$ cat src/rtl/epl_read_ctrl_sub.sv
// Read sequencer for the EPLFFRAM02 array: splits the word address into row/column and times WL, SAE and the read strobe.
// Latency: ack in cycle 0, read strobe in cycle SA_WAIT+2; minimum access period SA_WAIT+3 cycles.
// Backpressure: one access at a time; a request held while busy is acked in the next IDLE cycle, never queued.
module epl_read_ctrl_sub #(
    parameter  int ADDR_WIDTH = 8,
    parameter  int SA_WAIT    = 2,
    localparam int ADDR_AYO   = 2
) (
    input  logic                  pClk_i,
    input  logic                  nRst_i,
    input  logic                  pReq_i,
    input  logic [ADDR_WIDTH-1:0] pAddr_i,
    output logic                  pAck_o,
    output logic                  pBusy_o,
    output logic [ADDR_WIDTH-2:0] pAxr_o,
    output logic                  pWl_o,
    output logic                  pSae_o,
    output logic [ADDR_AYO-1:0]   pAcy2_o,
    output logic                  pRead01_o
);

    if (SA_WAIT < 1 || SA_WAIT > 15) begin : gBadSaWait
        $error("epl_read_ctrl_sub: SA_WAIT=%0d outside legal range 1..15", SA_WAIT);
    end

    typedef enum logic [1:0] {
        IDLE  = 2'd0,
        WL    = 2'd1,
        SENSE = 2'd2,
        LATCH = 2'd3
    } stateT;

    localparam logic [3:0] SA_CNT_LOAD = 4'(SA_WAIT - 1);

    stateT                 state;
    stateT                 stateNext;
    logic [3:0]            cnt;
    logic [3:0]            cntNext;
    logic                  capture;
    logic [ADDR_WIDTH-2:0] axrNext;
    logic [ADDR_AYO-1:0]   acyNext;
    logic                  wlNext;
    logic                  saeNext;
    logic                  readNext;
    logic                  busyNext;

    always_comb begin
        stateNext = state;
        cntNext   = cnt;
        capture   = 1'b0;
        case (state)
            IDLE: begin
                if (pReq_i) begin
                    capture   = 1'b1;
                    stateNext = WL;
                end
            end
            WL: begin
                cntNext   = SA_CNT_LOAD;
                stateNext = SENSE;
            end
            SENSE: begin
                if (cnt == 4'd0) begin
                    stateNext = LATCH;
                end else begin
                    cntNext = cnt - 4'd1;
                end
            end
            LATCH: begin
                stateNext = IDLE;
            end
            default: begin
                stateNext = IDLE;
            end
        endcase

        // Array controls are registered from the next state so every output comes straight off a flop.
        wlNext   = (stateNext != IDLE);
        busyNext = (stateNext != IDLE);
        saeNext  = (stateNext == SENSE) || (stateNext == LATCH);
        readNext = (stateNext == LATCH);

        axrNext = capture ? pAddr_i[ADDR_WIDTH-1:1] : pAxr_o;
        if (capture) begin
            acyNext = pAddr_i[0] ? 2'b10 : 2'b01;
        end else if (stateNext == IDLE) begin
            acyNext = 2'b00;
        end else begin
            acyNext = pAcy2_o;
        end
    end

    // Gated by reset so no ack is issued for a request that cannot be captured.
    assign pAck_o = capture && nRst_i;

    always_ff @(posedge pClk_i) begin
        if (!nRst_i) begin
            state     <= IDLE;
            cnt       <= 4'd0;
            pBusy_o   <= 1'b0;
            pAxr_o    <= '0;
            pWl_o     <= 1'b0;
            pSae_o    <= 1'b0;
            pAcy2_o   <= 2'b00;
            pRead01_o <= 1'b0;
        end else begin
            state     <= stateNext;
            cnt       <= cntNext;
            pBusy_o   <= busyNext;
            pAxr_o    <= axrNext;
            pWl_o     <= wlNext;
            pSae_o    <= saeNext;
            pAcy2_o   <= acyNext;
            pRead01_o <= readNext;
        end
    end

endmodule

$ cat config.mk
export PLATFORM = ihp-sg13g2
export DESIGN_NAME = epl_read_ctrl_sub
export DESIGN_NICKNAME = d
export VERILOG_FILES = /design/src/rtl/epl_read_ctrl_sub.sv
export SDC_FILE = /design/constraint.sdc
export NUM_CORES = 1
export LEC_CHECK = 0
export ABC_AREA = 1
export BUFFER_PORTS_ARGS = -buffer_cell sg13g2_buf_1
export CORE_MARGIN = 24
export CORE_UTILIZATION = 28
export DETAILED_ROUTE_END_ITERATION = 10
export GPL_TIMING_DRIVEN = 0
export PLACE_DENSITY = 0.46
export SLEW_MARGIN = 20
export SYNTH_ARGS = -nofsm -noshare
export SYNTH_HDL_FRONTEND = slang
export SYNTH_SLANG_ARGS = --single-unit
$ cat constraint.sdc
create_clock -name pClk_i -period 1.5 [get_ports pClk_i]
set_input_delay 0.075 -clock pClk_i [delete_from_list [all_inputs] [get_ports pClk_i]]
set_output_delay 0.075 -clock pClk_i [all_outputs]
set_load 0.02 [all_outputs]
==> results.py, run 1 <==
metrics = {
    "floorplan": {
        "fp.dieW_um": 120,
        "fp.dieH_um": 120,
        "die_area_um2": 14400,
        "pin_count": 25,
        "start_util": 0.297,
        "core_um2": 4900,
        "rows": 18,
        "tap-cell-count": 0,
    },
    "routing": {
        "via_count": 602,
        "wire_per_inst_um": 20.8,
        "antenna_left": 0,
        "via_per_inst": 4.53,
        "first_pass_iters": 4,
        "post-route-drc-count": 0,
        "dr.first_iter.drc_count": 37,
        "wirelength_mm": 2.76,
    },
    "sta": {
        "fin_skew_ns": 0.00332,
        "slew_viol_final": 0,
        "fin_ws_ns": 0.491,
        "hold_viol_final": 0,
        "worst_slew_pin_slew_ns": 0.194,
        "rsz0062_at_grt": "no",
        "drv_fanout": 0,
        "fmax_ghz": 0.991,
        "setup_tns_ns": 0,
        "slew_headroom": 0.923,
        "setup_viol": 0,
        "period_needed_ns": 1.01,
        "finalCritPeriodShare": 0.673,
    },
    "finish": {
        "postLayoutCoreUtil": 0.377,
        "drive_gt1_frac": 0.173,
        "multi_input_area_um2": 457,
        "nNetsFinal": 143,
        "nFillCells": 322,
        "syn_to_final_growth_pct": 27.1,
        "diodes": 0,
        "layout_commonest_cell": "buf_1",
        "seq_area_um2": 833,
        "final_cell_mix": "buf_1, dfrbpq_1, tiehi",
    },
    "run": {
        "maxCapViolations": 0,
    },
    "place": {
        "gp_congestion": 0.506,
        "placement.io_buffers": 24,
        "dp_hpwl_mm": 2.23,
        "dpl_worst_slack_ns": 0.488,
    },
    "pwr": {
        "power_frac_comb": 0.150,
        "switching_power_mw": 0.235,
        "power.leakage_nw": 196,
        "ir_drop_mv": 6.35,
        "p_int_mw": 0.863,
        "swShare": 0.214,
        "p_per_area_nw_per_um2": 594,
        "seqPwrFrac": 0.630,
        "clkPwrFrac": 0.220,
    },
    "synth": {
        "syn_area_um2": 1460,
        "ys_types": 25,
        "ys_seq_area_frac": 0.572,
        "synthCells": 83,
        "synth_seq_cells": 17,
        "syn_area_per_cell_um2": 17.5,
        "ys_warn_count": 1,
        "synthFlopType": "dfrbpq_1",
    },
    "worst_setup_path": {
        "critical_path.startpoint_type": "flop",
        "crit_chain": "inv_8 -> nand3_1 -> buf_4 -> buf_8 -> buf_1 -> o21ai_1 -> a21oi_1",
        "path_class": "reg2reg",
        "path_max_fanout": 8,
        "crit_slowest_cell": "dfrbpq_1",
        "ff2ff_setup_slack_ns": 0.49,
        "end_kind": "flop",
        "slowest_delay_ns": 0.26,
        "crit_required_ns": 1.56,
        "critPathArrivalTime_ns": 1.07,
    },
    "clock_tree": {
        "hold_buffers": 0,
        "cts_root_buf": "buf_4",
        "clkSinkCount": 17,
        "cts_max_level": 2,
        "post_cts_resized": 0,
        "cts_tree": "done",
        "post-cts-setup-buffers": 0,
        "worstSkewPairLatency_ns": 0.19,
        "cts_buffers": 5,
        "clk_pin_slew_ns": 0.04,
        "cts_max_path_buffers": 2,
    },
    "grt": {
        "grt_pass1_wl_mm": 4.10,
        "grt_pass1_vias": 650,
        "antenna_found_initial": 0,
        "grtUsageTotal": 0.0283,
        "gr-total-overflow": 0,
        "grt_max_degree": 9,
    },
    "status": {
        "status": "finished, final reports clean",
    },
    "worst_hold_path": {
        "min_path_type": "in2reg",
    },
}
## synthesized netlist by cell type, types with 2 or more instances
| cell type | n | share of area |
|---|---|---|
| nand2_2 | 5 | 0.037 |
| a21oi_1 | 12 | 0.075 |
| inv_2 | 2 | 0.010 |
| nor2_2 | 3 | 0.022 |
| o21ai_1 | 9 | 0.056 |
| inv_1 | 11 | 0.041 |
| nand2_1 | 3 | 0.015 |
| nor3_2 | 2 | 0.022 |
| nor2_1 | 4 | 0.020 |
| dfrbpq_1 | 17 | 0.57 |
## metal layers
layer | wire length [µm] | vias up | share of wire | GRT usage
Metal3 | 1220 | 2 | 0.44 | 0.0464
Metal5 | 0 | - | 0 | 0
Metal4 | 5 | 0 | 0.0018 | 0
Metal2 | 1540 | 243 | 0.56 | 0.0693
Metal1 | - | 357 | - | -
## state kept, by name, summed over array words and instances (netlist names)
name	cells
pAxr_o	7
cnt	4
pAcy2_o	2
pRead01_o	1
pSae_o	1
pWl_o	1
state	1
## metrics by stage
stage	cells	area [µm²]	hold WS [ns]	power [mW]
after floorplan	99	1570	0.171	0.814
after global placement	123	1750	0.261	0.859
after detailed placement	125	1760	0.260	0.867
after CTS	133	1850	0.0585	1.11
after global routing	133	1850	0.0601	1.15
final	133	1850	0.0639	1.10
## final timing paths
| path | startpoint | end | cells past startpoint |
|---|---|---|---|
| setup / recovery | pSae_o | pAxr_o[2] | 7 |
| hold / removal | pAddr_i[0] | pAcy2_o[1] | 3 |
| setup reg to reg | pSae_o | pAxr_o[2] | 7 |
| hold reg to reg | pAxr_o[2] | pAxr_o[2] | 2 |
## power by group through the flow
| stage | Clock (mW) | Sequential [mW] | Combinational, mW |
|---|---|---|---|
| 2_1_floorplan | 0 | 0.714 | 0.0995 |
| 3_3_place_gp | 0 | 0.698 | 0.162 |
| 3_5_place_dp | 0 | 0.699 | 0.168 |
| 4_1_cts | 0.252 | 0.692 | 0.168 |
| 5_1_grt | 0.275 | 0.695 | 0.183 |
| 6_report | 0.241 | 0.692 | 0.165 |
## area by class of cell
type | count | share of cell area
Multi-Input combinational cell | 46 | 0.247
Tie cell | 17 | 0.0667
Clock inverter | 3 | 0.00883
Clock buffer | 5 | 0.0393
Sequential cell | 17 | 0.450
Timing Repair Buffer | 26 | 0.102
Buffer | 4 | 0.0294
Inverter | 15 | 0.0559
## worst max-delay path, delay by kind of cell, from the launching register on
family | cells | cell delay (ns)
simple gates | 1 | 0.04
compound gates | 2 | 0.16
flops | 1 | 0.26
buf+inv | 4 | 0.42
## cell families (layout without fill, tap and decap cells)
group,Yosys count,count (layout),synth area share
flops,17,17,0.572
buf+inv,19,53,0.108
compound gates,22,22,0.140
xor+xnor,2,2,0.0200
simple gates,22,22,0.155
other cells,1,17,0.00499
(Power assumes the default switching activity.)
==> run 2: changes to the inputs <==
--- a/config.mk
+++ b/config.mk
@@ -11,7 +11,7 @@
 export CORE_UTILIZATION = 28
 export DETAILED_ROUTE_END_ITERATION = 10
 export GPL_TIMING_DRIVEN = 0
-export PLACE_DENSITY = 0.46
+export PLACE_DENSITY = 0.48
 export SLEW_MARGIN = 20
 export SYNTH_ARGS = -nofsm -noshare
 export SYNTH_HDL_FRONTEND = slang
==> constraint.sdc (replaced) <==
create_clock -name pClk_i -period 0.9 [get_ports pClk_i]
set_input_delay 0.045 -clock pClk_i [delete_from_list [all_inputs] [get_ports pClk_i]]
set_output_delay 0.045 -clock pClk_i [all_outputs]
set_load 0.02 [all_outputs]
==> results.py, run 2 (synthesis results as in run 1) <==
metrics = {
    "pwr": {
        "power.leakage_nw": 191,
        "p_per_area_nw_per_um2": 965,
        "power_mw": 1.86,
        "ir_drop_mv": 9.10,
    },
    "status": {
        "status": "finished, final reports clean",
    },
    "grt": {
        "grtUsageTotal": 0.0295,
        "busiest_layer": "Metal2",
        "grtUsagemetal3": 0.0502,
        "grt_max_degree": 9,
        "grt_use_metal2": 0.0700,
        "grtUsagemetal4": 0,
        "grt_pass1_wl_mm": 4.11,
        "grt_pass1_vias": 621,
        "gr-total-overflow": 0,
        "antenna_found_initial": 0,
    },
    "worst_hold_path": {
        "holdPathStages": 3,
        "whs_endpoint": "pAcy2_o[1]",
        "hp-start": "pAddr_i[0]",
        "min_path_type": "in2reg",
    },
    "worst_setup_path": {
        "end_kind": "primary output",
        "ff2ff_setup_slack_ns": 0.05,
        "slowest_delay_ns": 0.21,
        "r2r-start": "state[0]",
        "path_class": "reg2out",
        "reg2regPathDepth": 7,
        "path_max_fanout": 4,
        "r2r_end": "pAxr_o[5]",
        "critPathArrivalTime_ns": 0.82,
        "crit_chain": "inv_4 -> nand3_1 -> buf_4 -> nor2_2 -> buf_2",
        "crit_required_ns": 0.85,
        "critical_path.startpoint_type": "flop",
        "crit_slowest_cell": "dfrbpq_2",
    },
    "finish": {
        "top_regs": "pAxr_o x7, cnt x4, pAcy2_o x2",
        "drive_gt1_frac": 0.204,
        "syn_to_final_growth_pct": 32.2,
        "largest_reg_flops": 7,
        "postLayoutCoreUtil": 0.393,
        "fin_area_um2": 1920,
        "nFillCells": 331,
        "nNetsFinal": 147,
        "finalNonFillerCells": 137,
        "diodes": 0,
        "regMostFlops": "pAxr_o",
        "final_cell_mix": "buf_1, tiehi, dfrbpq_1",
        "layout_commonest_cell": "buf_1",
    },
    "floorplan": {
        "fp.dieH_um": 120,
        "die_area_um2": 14400,
        "tap-cell-count": 0,
        "core_um2": 4900,
        "start_util": 0.297,
        "rows": 18,
        "fp.dieW_um": 120,
        "pin_count": 25,
    },
    "routing": {
        "wirelength_mm": 2.75,
        "first_pass_iters": 2,
        "via_per_inst": 4.49,
        "post-route-drc-count": 0,
        "dr.first_iter.drc_count": 21,
        "via_count": 615,
        "antenna_left": 0,
        "wire_per_inst_um": 20.1,
    },
    "clock_tree": {
        "clk_pin_slew_ns": 0.04,
        "clkSinkCount": 17,
        "cts_buffers": 5,
        "cts_tree": "done",
        "cts_root_buf": "buf_4",
        "worstSkewPairLatency_ns": 0.19,
        "cts_max_level": 2,
        "cts_max_path_buffers": 2,
    },
    "sta": {
        "fmax_ghz": 1.16,
        "setup_tns_ns": 0,
        "period_needed_ns": 0.860,
        "worst_slew_pin_slew_ns": 0.176,
        "finalCritPeriodShare": 0.956,
        "hold_slack_ns": 0.0404,
        "drv_fanout": 0,
        "hold_viol_final": 0,
        "fin_ws_ns": 0.0395,
        "rsz0062_at_grt": "yes",
        "slew_viol_final": 0,
        "slew_headroom": 0.930,
        "setup_viol": 0,
        "fin_skew_ns": 0.00266,
    },
    "place": {
        "placement.io_buffers": 24,
        "dp_hpwl_mm": 2.20,
        "dpl_worst_slack_ns": -0.125,
        "placed_cells_incl_taps": 125,
        "dpl_cell_area_um2": 1760,
        "gp_congestion": 0.511,
    },
    "run": {
        "maxCapViolations": 0,
    },
}
## run 2: cell count changes in the layout (fill, tap and decap cells not counted), sizes merged
| cell | delta |
|---|---|
| buf | +4 |
## run 2: layer usage
metal,share of wire,routed length [µm]
Metal5,0,0
Metal4,0.0076,21
Metal3,0.44,1210
Metal2,0.55,1520
## run 2: area by class of cell
cell class	count	area, µm²	share of cell area
inverter	15	103	0.0538
sequential	17	836	0.435
multi-input combinational	46	457	0.238
tie	17	123	0.0642
buffer	4	54.4	0.0283
clock inverter	3	16.3	0.00849
timing repair buffer	30	259	0.135
clock buffer	5	72.6	0.0377
## run 2: report_power, final
| group | internal (mW) | switching [mW] |
|---|---|---|
| clock | 0.214 | 0.184 |
| combinational | 0.133 | 0.172 |
| sequential | 1.12 | 0.0337 |
| total | 1.47 | 0.389 |
## run 2: how the worst max path moves through the flow
stage / start / endpoint / slack [ns] / cells past startpoint
after floorplan: pSae_o / pAcy2_o[1] / 0.09 / 6
after detailed placement: pSae_o / pAxr_o[1] / -0.12 / 7
after global routing: state[0] / pAck_o / -0.04 / 5
after CTS: state[0] / pAxr_o[1] / 0.02 / 7
after global placement: pSae_o / cnt[2] / 0.09 / 8
final: state[0] / pAck_o / 0.04 / 5
## run 2: timing repair
item / 4_1_cts / 5_1_grt
setup buffers: 2 / 2
pin swaps: 0 / 1
hold buffers: 0 / 0
resized for setup: 5 / 3
endpoints found under the setup margin: 7 / 5
## run 2: critical path, delay by kind of cell, from the launching register on
kind	cells	cell delay, ns
buffers and inverters	3	0.26
flip-flops	1	0.21
AND/OR/NAND/NOR	2	0.16
